File: src/rtl/instr_fetch_unit.sv
// instr_fetch_unit: accepts word-indexed PCs, issues one outstanding
// instruction-memory read at a time (req/gnt/rvalid), and buffers returned
// words with their PCs in a small FIFO toward decode. Flush discards both
// buffered entries and the in-flight response.
// Optional feature: define FETCH_BYPASS_EN to forward a response straight to
// decode in the cycle it arrives when the FIFO is empty.
module instr_fetch_unit #(
    parameter int DEPTH = 2,
    parameter int XLEN  = 32
) (
    input  logic            clk,
    input  logic            reset,
    input  logic [XLEN-1:0] pc_in,
    input  logic            pc_valid,
    output logic            pc_ready,
    output logic            imem_req,
    output logic [XLEN-1:0] imem_addr,
    input  logic            imem_gnt,
    input  logic            imem_rvalid,
    input  logic [XLEN-1:0] imem_rdata,
    input  logic            flush,
    output logic            inst_valid,
    input  logic            inst_ready,
    output logic [XLEN-1:0] inst_data,
    output logic [XLEN-1:0] inst_pc
);

    localparam int PTR_W = $clog2(DEPTH);
    localparam int CNT_W = PTR_W + 1;
    localparam logic [CNT_W-1:0] DEPTH_C = CNT_W'(DEPTH);

    typedef enum logic [1:0] {
        IDLE = 2'd0,
        REQ  = 2'd1,
        WAIT = 2'd2
    } state_t;

    state_t            r_state;
    logic [XLEN-1:0]   r_pend_pc;
    logic              r_drop;

    logic [XLEN-1:0]   r_mem_data [DEPTH];
    logic [XLEN-1:0]   r_mem_pc   [DEPTH];
    logic [PTR_W-1:0]  r_wptr;
    logic [PTR_W-1:0]  r_rptr;
    logic [CNT_W-1:0]  r_count;

    logic              w_accept;
    logic              w_rsp_ok;
    logic              w_fifo_valid;
    logic              w_bypass;
    logic              w_push;
    logic              w_pop;

    // Handshake and response qualification; a response is usable only when
    // it belongs to a fetch that was not flushed and no flush is happening now.
    assign pc_ready     = (r_state == IDLE) && !flush && (r_count < DEPTH_C);
    assign w_accept     = pc_valid && pc_ready;
    assign w_rsp_ok     = (r_state == WAIT) && imem_rvalid && !r_drop && !flush;
    assign w_fifo_valid = (r_count != '0);
    assign w_pop        = w_fifo_valid && inst_ready;

`ifdef FETCH_BYPASS_EN
    assign w_bypass   = w_rsp_ok && !w_fifo_valid;
    assign w_push     = w_rsp_ok && !(w_bypass && inst_ready);
    assign inst_valid = w_fifo_valid || w_bypass;
    assign inst_data  = w_bypass ? imem_rdata : r_mem_data[r_rptr];
    assign inst_pc    = w_bypass ? r_pend_pc  : r_mem_pc[r_rptr];
`else
    assign w_bypass   = 1'b0;
    assign w_push     = w_rsp_ok && !w_bypass;
    assign inst_valid = w_fifo_valid;
    assign inst_data  = r_mem_data[r_rptr];
    assign inst_pc    = r_mem_pc[r_rptr];
`endif

    // Fetch FSM: one outstanding request, request held until granted even
    // across a flush; the drop flag marks the in-flight response as stale.
    always_ff @(posedge clk or negedge reset) begin
        if (!reset) begin
            r_state   <= IDLE;
            r_pend_pc <= '0;
            r_drop    <= 1'b0;
            imem_req  <= 1'b0;
            imem_addr <= '0;
        end else begin
            case (r_state)
                IDLE: begin
                    if (w_accept) begin
                        imem_addr <= pc_in;
                        r_pend_pc <= pc_in;
                        imem_req  <= 1'b1;
                        r_state   <= REQ;
                    end
                end
                REQ: begin
                    if (flush) begin
                        r_drop <= 1'b1;
                    end
                    if (imem_gnt) begin
                        imem_req <= 1'b0;
                        r_state  <= WAIT;
                    end
                end
                WAIT: begin
                    if (imem_rvalid) begin
                        r_drop  <= 1'b0;
                        r_state <= IDLE;
                    end else if (flush) begin
                        r_drop <= 1'b1;
                    end
                end
                default: begin
                    r_state  <= IDLE;
                    r_drop   <= 1'b0;
                    imem_req <= 1'b0;
                end
            endcase
        end
    end

    // Instruction FIFO: flush empties it outright and overrides any push/pop.
    always_ff @(posedge clk or negedge reset) begin
        if (!reset) begin
            r_wptr  <= '0;
            r_rptr  <= '0;
            r_count <= '0;
            for (int i = 0; i < DEPTH; i++) begin
                r_mem_data[i] <= '0;
                r_mem_pc[i]   <= '0;
            end
        end else if (flush) begin
            r_wptr  <= '0;
            r_rptr  <= '0;
            r_count <= '0;
        end else begin
            if (w_push) begin
                r_mem_data[r_wptr] <= imem_rdata;
                r_mem_pc[r_wptr]   <= r_pend_pc;
                r_wptr             <= r_wptr + 1'b1;
            end
            if (w_pop) begin
                r_rptr <= r_rptr + 1'b1;
            end
            case ({w_push, w_pop})
                2'b10:   r_count <= r_count + 1'b1;
                2'b01:   r_count <= r_count - 1'b1;
                default: r_count <= r_count;
            endcase
        end
    end

endmodule

File: config.mk
export PLATFORM = ihp-sg13g2
export DESIGN_NAME = instr_fetch_unit
export DESIGN_NICKNAME = d
export VERILOG_FILES = /design/src/rtl/instr_fetch_unit.sv
export SDC_FILE = /design/constraint.sdc
export NUM_CORES = 1
export LEC_CHECK = 0
export ABC_AREA = 1
export BUFFER_PORTS_ARGS = -buffer_cell sg13g2_buf_1
export CORE_ASPECT_RATIO = 1.4
export CORE_MARGIN = 20
export CORE_UTILIZATION = 59
export DETAILED_ROUTE_END_ITERATION = 10
export GPL_TIMING_DRIVEN = 0
export PLACE_DENSITY = 0.88
export SLEW_MARGIN = 20
export SYNTH_ARGS = -nofsm -noshare
export SYNTH_HDL_FRONTEND = slang
export SYNTH_SLANG_ARGS = --single-unit
File: constraint.sdc
create_clock -name clk -period 1.7 [get_ports clk]
set_input_delay 0.17 -clock clk [delete_from_list [all_inputs] [get_ports clk]]
set_output_delay 0.17 -clock clk [all_outputs]
set_load 0.01 [all_outputs]
Word level (Yosys, flattened, before mapping)

Index checks and enable logic that the tools add are counted.

Register bits: 168
Output and inout bits: 99

Add/sub/neg operators: 4
Equality and inequality tests: 7
Reduce and logical (&&, ||, !) cells: 19
Multiplexer cells: 26
Bitwise logic cells: 4
Magnitude comparators: 4

Operators with widths:

| kind                | number |
|---|---|
| $mux 32             | 7 |
| $bwmux 64           | 2 |
| $demux 32 s1        | 1 |
| $logic_and 1x1->1   | 8 |
| $mux 1              | 8 |
| $mux 2              | 4 |
| $ne 2x2->1 const B  | 3 |
| $pmux 1 s3          | 2 |
| $pmux 2 s3          | 1 |
| $reduce_and 3->1    | 2 |
| $reduce_bool 2->1   | 3 |
| $eq 2x1->1 const B  | 2 |
| $eq 2x2->1 const B  | 2 |
| $ge 2x2->1 const B  | 2 |
| $not 1->2           | 2 |
| $pmux 2 s2          | 1 |
| $reduce_and 2->1    | 2 |
| $reduce_bool 3->1   | 1 |
| $add 1x1->1 const B | 2 |
| $add 2x1->2 const B | 1 |
| $logic_not 1->1     | 2 |
| $logic_not 2->1     | 1 |
| $lt 2x1->1 const B  | 1 |
| $lt 2x2->1 const B  | 1 |
| other kinds (2)     | 3 |

Longest topological paths before layout

Gate-level depths: netlist of the first run.

Word-level depth: 7
Depth in mapped cells: 9

Least setup slack after synthesis of the first run

No wires, ideal clock.

Path kind: register to register
Start: register r_state[1]
End: register r_mem_pc[32] (netlist name)
Buffers on the path: 3
Cell stages (with the launch flop): 9
Slack: 0.746 ns
Required time: 1.573 ns
Data arrival time: 0.827 ns
Cell sequence: dfrbpq_1 inv_4 nor2_2 nor2b_2 nand2b_2 buf_4 buf_16 buf_16 o21ai_1

Word-level cells in the longest chain between the ends: 5

RTL lines:

| item                            | line | text |
|---|---|---|
| from (decl)                     | 38   | `state_t r_state;` |
| from (signal assigned)          | 81   | `r_state <= IDLE;` |
| from (signal assigned)          | 93   | `r_state <= REQ;` |
| from (signal assigned)          | 102  | `r_state <= WAIT;` |
| $eq 2x2->1                      | 59   | `assign w_rsp_ok = (r_state == WAIT) && imem_rvalid && !r_drop && !flush;` |
| $logic_and 1x1->1 (3 in series) | 59   |  |
| $reduce_and 2->1 (no line)      | --   |  |
| to (signal, indexed assignment) | 139  | `r_mem_pc[r_wptr] <= r_pend_pc;` |
| to (decl)                       | 43   | `logic [XLEN-1:0] r_mem_pc [DEPTH];` |

No other way between the ends.
A chain may end at the register's enable or synchronous reset.

Final worst setup path of the first run

Start: register r_rptr
End: output port inst_pc[0]

Word-level cells in the longest chain between the ends: 4

RTL lines:

| item                                        | line | text |
|---|---|---|
| from (decl)                                 | 45   | `logic [PTR_W-1:0] r_rptr;` |
| from (signal assigned)                      | 143  | `r_rptr <= r_rptr + 1'b1;` |
| $not 1->2 (implied by the code)             | 74   | `assign inst_pc = r_mem_pc[r_rptr];` |
| $mux 32 (implied by the code) (3 in series) | 74   |  |
| to (decl)                                   | 25   | `output logic [XLEN-1:0] inst_pc` |

No other way between the ends. The select of a mux whose other input is x is not followed.

==> metrics.txt, run 1 <==
status finished, violations left; failing checks max-fanout violations; worst-case vdd ir drop 11.65 mV; CTS buffer count 49; Final nets 1,137; die span in x 169.1 µm; Overall Power 14.73 mW; LEAKAGE 472.5 nW; crit share post-route 0.9458; register area share after synthesis 0.5978; PwrDens 812.9 nW/µm²; Max-Cap Viols 0; Setup WS pre-CTS -190.3 ps; CP delay by family, top buffers and inverters; post-synth top area cell dfrbpq_1; CP bufs+invs 6; first-pass GRT wire length 51,330 µm; drt wl/cell 31.56 µm; routed wire length 33,830 µm; # clock sinks 168; Layout area overhead 31.64%; Post-route DRC 0; slowest stage delay, CP 190 ps; slowest CP cell mux2_1; total gr overflow 0; fin. max-slew vios 0; RSZ-0062 raised after global routing no; Crit Path Max Fanout 8; critical setup path kind reg2out; final setup margin 92.19 ps; max-fanout violation count 1; GP Congestion 0.5594; #FFs+latches synth 168; CTS root buf buf_8; Final HPWL DP 22,580 µm; Critical Path RT 1530 ps; Worst-path clk slew 30 ps; Mapped Cells 712; Core Footprint 22,850 µm²; Max Freq 622.0 MHz; num rows 47; skew final 6.266 ps; CP arrival 1440 ps; gr usage total 0.1240; Die Y 220.7 µm; number of port buffers 169; non-filler cells, final 1,072; Worst-Skew Late Latency 370 ps; CTS HTree Levels 5; Via Count 6,572; number of well taps 0; TNS Setup 0 ps; clk buf depth 3; Final Setup Violations 0; Slew headroom 0.8856; Worst-Margin Slew 286.9 ps; Synth top area share 0.5978; CP cell instances buf_1, buf_4, buf_8, buf_2, buf_4, mux2_1, buf_1; syn nets 783; synth top area cells dfrbpq_1 (60%), o21ai_1 (8.5%), mux2_1 (8.4%); Hold Vio Cnt, Final 0; # IOs 170; 1st-iter DRT viols 402; antenna viol nets, final 0; initial cell density of the core 0.6024; share of layout cells above drive strength 1 0.1063; Hold Crit Class in2reg; vias in the first global route 6,653; Distinct cells, synth 21; largest net degree at the start of global routing 17; initial antenna violation count 0; via-per-instance ratio 6.131; CTS tree done; crit path launch type flip-flop; setup repair bufs after CTS 0; Ys Warns 1; ANT cells 0; syn avg cell area 19.34 µm²; Initial DRT Pass Iterations 5; Mapped Area 13,770 µm²; die area 37,330 µm²; Tmin final 1608 ps; placed insts 953; crit path capture type output pin
sequential cells by signal, indices dropped and copies added, names as in the netlist:
name        flops
r_state         2
r_mem_pc       64
r_mem_data     64
r_count         2
r_drop          1
imem_req        1
r_wptr          1
r_rptr          1
r_pend_pc      32
cell usage after synthesis (all sizes together):
| cell type | instances |
|---|---|
| a21oi | 40 |
| buf | 44 |
| dfrbpq | 168 |
| inv | 73 |
| mux2 | 64 |
| nand2 | 145 |
| nand2b | 2 |
| nand3 | 7 |
| nor2 | 37 |
| nor2b | 2 |
| o21ai | 129 |
| xor2 | 1 |
metal layers:
metal   track usage  vias up  wire (µm)
Metal1            -     3199          -
Metal2       0.3426     3114      18250
Metal3       0.1648      259      13520
Metal4      0.01228        0       2062
Metal5            0        -          0
power by group:
group / total, mW / internal [mW] / switching (mW)
Combinational: 3.08 / 1.37 / 1.71
Sequential: 7.53 / 7.07 / 0.456
Clock: 4.12 / 2.80 / 1.32
Total: 14.7 / 11.2 / 3.49
through the flow:
step | hold slack [ps] | area [µm²] | utilization
floorplan | 265.8 | 13770 | -
global placement | 275.0 | 14990 | 0.6561
detailed placement | 279.7 | 15520 | 0.6789
CTS | 0.4655 | 18110 | 0.7923
global route | 12.26 | 18120 | 0.7930
finish | 20.22 | 18120 | 0.7930
cell type report:
cell class	count	area, µm²
clock inverter	8	43.55
clock buffer	49	1504
sequential	168	8230
buffer	44	947.1
multi-input combinational	427	4193
timing repair buffer	303	2803
fill	791	4730
inverter	73	402.8
cell usage in the layout (no fill, tap or decap), types with 13 or more instances in the layout:
master	n
a21oi_1	40
buf_1	238
buf_16	27
buf_4	26
buf_8	36
dfrbpq_1	168
dlygate4sd3_1	62
inv_1	80
mux2_1	64
nand2_1	132
nand2_2	13
nor2_1	35
o21ai_1	129
worst paths after layout:
kind,to,from,depth (start not counted),slack [ps]
setup reg to reg,r_mem_pc[42],r_state[1],10,180
hold reg to reg,r_mem_pc[31],r_mem_pc[31],2,290
setup / recovery,inst_pc[0],r_rptr,7,90
max in group asynchronous,r_mem_pc[62],reset,6,590
min in group asynchronous,r_mem_data[60],reset,3,320
hold / removal,r_mem_data[8],imem_rdata[8],3,20
cells by family after synthesis:
group,count (synthesis),share of synthesized area
and+or+nand+nor,193,0.1078
muxes,64,0.08434
buffers and inverters,117,0.09765
AOI/OAI and AO/OA,169,0.1114
DFF,168,0.5978
xor gates and xnor gates,1,0.001054
what timing repair did:
item	4_1_cts	5_1_grt
endpoints found under the setup margin	80	18
hold buffers	62	0
endpoints found under the hold margin	91	0
gates resized for setup	9	3
pin swaps	0	0
worst reg2reg max path, stage delays in order, from the launching register on:
cell and delay, ps:
dfrbpq_1 200, inv_4 40, nor2_2 90, nor2b_2 180, nand2b_2 60, buf_4 100, buf_16 80, buf_4 160
buf_16 120, buf_1 170, o21ai_1 170
(Power assumes the default switching activity.)
==> inputs of run 2 (changes only) <==
--- a/config.mk
+++ b/config.mk
@@ -12,6 +12,7 @@
 export CORE_UTILIZATION = 59
 export DETAILED_ROUTE_END_ITERATION = 10
 export GPL_TIMING_DRIVEN = 0
+export HOLD_SLACK_MARGIN = 0.08
 export PLACE_DENSITY = 0.88
 export SLEW_MARGIN = 20
 export SYNTH_ARGS = -nofsm -noshare
==> metrics.txt, run 2 (same netlist as run 1, synthesis figures left out) <==
first-pass GRT wire length 52,030 µm; vias in the first global route 6,679; Final nets 1,141; gr usage total 0.1255; initial antenna violation count 0; commonest non-fill, non-tap cell in the layout buf_1; Critical Path RT 1530 ps; wl on Metal2 18,520 µm; Crit Path Max Fanout 8; Overall Power 14.75 mW; WL Metal3 13,520 µm; ANT cells 0; Hold Crit Class in2reg; crit path capture type output pin; total gr overflow 0; # IOs 170; # clock sinks 168; RSZ-0062 raised after global routing no; via-per-instance ratio 6.168; crit share post-route 0.9476; CTS buffer count 49; number of well taps 0; CTS root buf buf_8; critical setup path kind reg2out; crit path launch type flip-flop; clk buf depth 3; PwrDens 810.9 nW/µm²; CTS HTree Levels 5; Post-route DRC 0; Metal4 routed WL 2170 µm; TNS Setup 0 ps; final setup margin 89.09 ps; most frequent cells in the layout buf_1 (238), dfrbpq_1 (168), nand2_1 (132); fin. max-slew vios 0; routed wire length 34,250 µm; skew final 6.499 ps; Die Y 220.7 µm; failing checks max-fanout violations; drt wl/cell 31.83 µm; CTS tree done; 1st-iter DRT viols 398; max-fanout violation count 1; GP Congestion 0.5594; die area 37,330 µm²; Area after DPL 15,520 µm²; share of layout cells above drive strength 1 0.1059; Worst-Margin Slew 292.6 ps; Hold Vio Cnt, Final 0; Tmin final 1611 ps; num rows 47; Max-Cap Viols 0; Via Count 6,637; largest registers r_mem_data x64, r_mem_pc x64, r_pend_pc x32; Worst Hold Margin 106.0 ps; final std cell area, no fill 18,190 µm²; CP arrival 1440 ps; Final Setup Violations 0; status finished, violations left; LEAKAGE 468.2 nW; largest net degree at the start of global routing 17; initial cell density of the core 0.6024; Core Footprint 22,850 µm²; Initial DRT Pass Iterations 4; setup repair bufs after CTS 0; number of port buffers 169; antenna viol nets, final 0; Worst-path clk slew 30 ps; Final HPWL DP 22,580 µm; Worst-Skew Late Latency 370 ps; Slew headroom 0.8833; Layout area overhead 32.12%; Setup WS pre-CTS -190.3 ps; Max Freq 620.8 MHz; worst-case vdd ir drop 14.33 mV; DR top layer Metal5; die span in x 169.1 µm
run 2: path summary, 6_finish.rpt:
| check | from | end | slack, ps | depth (start not counted) |
|---|---|---|---|---|
| worst max-delay path | r_rptr | inst_data[9] | 90 | 7 |
| worst min-delay path | imem_gnt | r_state[1] | 110 | 5 |
| worst max register to register | r_state[1] | r_mem_pc[42] | 190 | 10 |
| worst min register to register | r_mem_pc[63] | r_mem_pc[63] | 290 | 2 |
| max in group asynchronous | reset | r_mem_data[8] | 590 | 6 |
| min in group asynchronous | reset | r_mem_data[60] | 320 | 3 |
run 2: where the power goes:
| group | total, mW | internal, mW | switching, mW |
|---|---|---|---|
| combinational | 3.09 | 1.37 | 1.71 |
| clock | 4.13 | 2.80 | 1.32 |
| sequential | 7.54 | 7.07 | 0.463 |
run 2: per-stage QoR:
stage,util,instances
6_report,0.7959,1076
2_1_floorplan,-,712
5_1_grt,0.7959,1076
3_5_place_dp,0.6789,953
3_3_place_gp,0.6561,881
4_1_cts,0.7952,1076
run 2: area by class of cell:
type / count / area, µm²
flip-flops and latches: 168 / 8230
multi-input cells: 427 / 4193
fillers: 795 / 4665
clock inverters: 8 / 43.55
clock buffers: 49 / 1504
inverters: 73 / 402.8
plain buffers: 44 / 947.1
repair buffers: 307 / 2869
run 2: critical path, stage by stage, from the launching register on:
cell and delay [ps]:
dfrbpq_1 160, buf_1 90, buf_4 140, buf_8 100, buf_2 100, buf_2 170
mux2_1 200, buf_1 110
run 2: what timing repair did:
action,CTS,global route
cloned,0,0
endpoints found under the setup margin,80,36
gates resized for setup,9,3
hold endpoints to repair,98,0
hold buffers,66,0
run 2: layer usage:
metal	global-route usage	vias to the layer above
Metal2	0.3508	3133
Metal1	-	3197
Metal5	0	-
Metal3	0.1644	305
Metal4	0.01154	2
==> inputs of run 3 (changes only) <==
--- a/config.mk
+++ b/config.mk
@@ -9,11 +9,13 @@
 export BUFFER_PORTS_ARGS = -buffer_cell sg13g2_buf_1
 export CORE_ASPECT_RATIO = 1.4
 export CORE_MARGIN = 20
-export CORE_UTILIZATION = 59
+export CORE_UTILIZATION = 60
+export CTS_BUF_LIST = sg13g2_buf_4
 export DETAILED_ROUTE_END_ITERATION = 10
 export GPL_TIMING_DRIVEN = 0
 export HOLD_SLACK_MARGIN = 0.08
-export PLACE_DENSITY = 0.88
+export PLACE_DENSITY = 0.9
+export SKIP_LAST_GASP = 1
 export SLEW_MARGIN = 20
 export SYNTH_ARGS = -nofsm -noshare
 export SYNTH_HDL_FRONTEND = slang
==> metrics.txt, run 3 (same netlist as run 1, synthesis figures left out) <==
RSZ-0062 raised after global routing yes; antenna viol nets, final 0; status finished, violations left; worst-case vdd ir drop 6.388 mV; multi-input logic area 4193 µm²; max-fanout violation count 1; routed wire length 32,670 µm; Layout area overhead 26.98%; Worst Hold Margin 117.2 ps; setup slack, reg-to-reg 190 ps; CP bufs+invs 5; gr usage total 0.1194; via-per-instance ratio 6.091; CP arrival 1860 ps; Via Count 6,591; CTS HTree Levels 5; Register-to-Register Path Depth 8; DR top layer Metal4; Overall Power 12.64 mW; initial antenna violation count 0; ANT cells 0; crit path launch type primary input; Worst-Skew Late Latency 390 ps; largest net degree at the start of global routing 17; number of well taps 0; fin. max-slew vios 0; Worst-Margin Slew 274.5 ps; initial cell density of the core 0.6201; hold endpoint r_count[1]; GP Congestion 0.5838; TNS Setup 0 ps; Critical Path RT 1970 ps; most frequent cells in the layout buf_1 (241), dfrbpq_1 (168), nand2_1 (132); # clock sinks 168; Worst-path clk slew 40 ps; clk buf depth 3; Crit Path Max Fanout 8; die span in x 168.0 µm; RR Startpoint r_count[1]; Max Freq 627.7 MHz; hold_sp inst_ready; Tmin final 1593 ps; crit path capture type flip-flop; Hold Crit Class in2reg; Final nets 1,147; 1st-iter DRT viols 413; Hold Vio Cnt, Final 0; Final Setup Violations 0; CP delay by family, top buffers and inverters; skew final 11.59 ps; Die Y 219.2 µm; die area 36,840 µm²; LEAKAGE 450.5 nW; Core Footprint 22,200 µm²; critical setup path kind in2reg; # IOs 170; wl on Metal2 18,010 µm; vias in the first global route 6,717; CTS root buf buf_4; commonest non-fill, non-tap cell in the layout buf_1; crit share post-route 0.9372; total gr overflow 0; slowest stage delay, CP 380 ps; Initial DRT Pass Iterations 5; largest registers r_mem_data x64, r_mem_pc x64, r_pend_pc x32; reg2reg end r_pend_pc[31]; WL Metal3 12,920 µm; slowest CP cell dlygate4sd3_1; Metal4 routed WL 1739 µm; CP cell instances dlygate4sd3_1, buf_1, nor2_1, nor2b_1, nand2_2, buf_4, buf_1, nor2_1, a21oi_1, dlygate4sd3_1; CTS buffer count 49; Layout fillers 786; num rows 46; failing checks max-fanout violations; drt wl/cell 30.19 µm; Post-route DRC 0; number of port buffers 169; CTS tree done; placed insts 956; non-filler cells, final 1,082; post-route core utilization 0.7874; Max-Cap Viols 0; first-pass GRT wire length 49,440 µm; WHS Path Cells 5; Final HPWL DP 22,450 µm; Slew headroom 0.8905; PwrDens 723.0 nW/µm²; sequential cell area 8230 µm²; setup repair bufs after CTS 0; share of layout cells above drive strength 1 0.1054
run 3: cell count changes in the layout (fill, tap and decap cells not counted), sizes merged:
cell / before / now
buf: 334 / 337
dlygate4sd3: 66 / 69
run 3: per-stage QoR:
step / setup slack [ps] / cell area (µm²)
after floorplan: 746.3 / 13770
after global placement: -2524 / 14990
after detailed placement: -255.8 / 15540
after CTS: 11.09 / 17440
after global routing: -10.84 / 17480
final: 106.8 / 17480
run 3: power breakdown:
part	switching, mW	internal (mW)
Clock	1.00	1.07
Sequential	0.443	7.05
Combinational	1.68	1.40
Total	3.12	9.52
run 3: worst max path at each step:
stage	startpoint	to	slack [ps]	depth (start not counted)
2_1_floorplan	r_state[1]	r_mem_pc[32]	750	8
3_3_place_gp	reset	r_pend_pc[5]	-2520	1
3_5_place_dp	flush	r_mem_data[53]	-260	12
4_1_cts	r_rptr	inst_data[2]	10	7
5_1_grt	r_rptr	inst_data[7]	-10	7
6_report	flush	r_pend_pc[31]	110	10
run 3: layout make-up:
class	count	share of cell area
Sequential cell	168	0.4708
Clock buffer	49	0.04069
Buffer	44	0.05387
Clock inverter	8	0.002491
Timing Repair Buffer	313	0.1693
Multi-Input combinational cell	427	0.2399
Inverter	73	0.02304
run 3: worst register-to-register path, delay by kind of cell, from the launching register on:
family	cells	stage delay, ps
AOI/OAI and AO/OA	1	40
buffers and inverters	3	650
DFF	1	210
and+or+nand+nor	4	490
run 3: timing repair:
action	4_1_cts	5_1_grt
setup endpoints to repair	78	36
hold buffers	69	0
gates resized for setup	8	6
hold endpoints to repair	102	0
cloned	0	0
run 3: metal layers:
layer	up-vias	GRT usage
Metal1	3196	-
Metal2	3137	0.3384
Metal3	258	0.1607
Metal4	0	0.0006180
Metal5	-	0
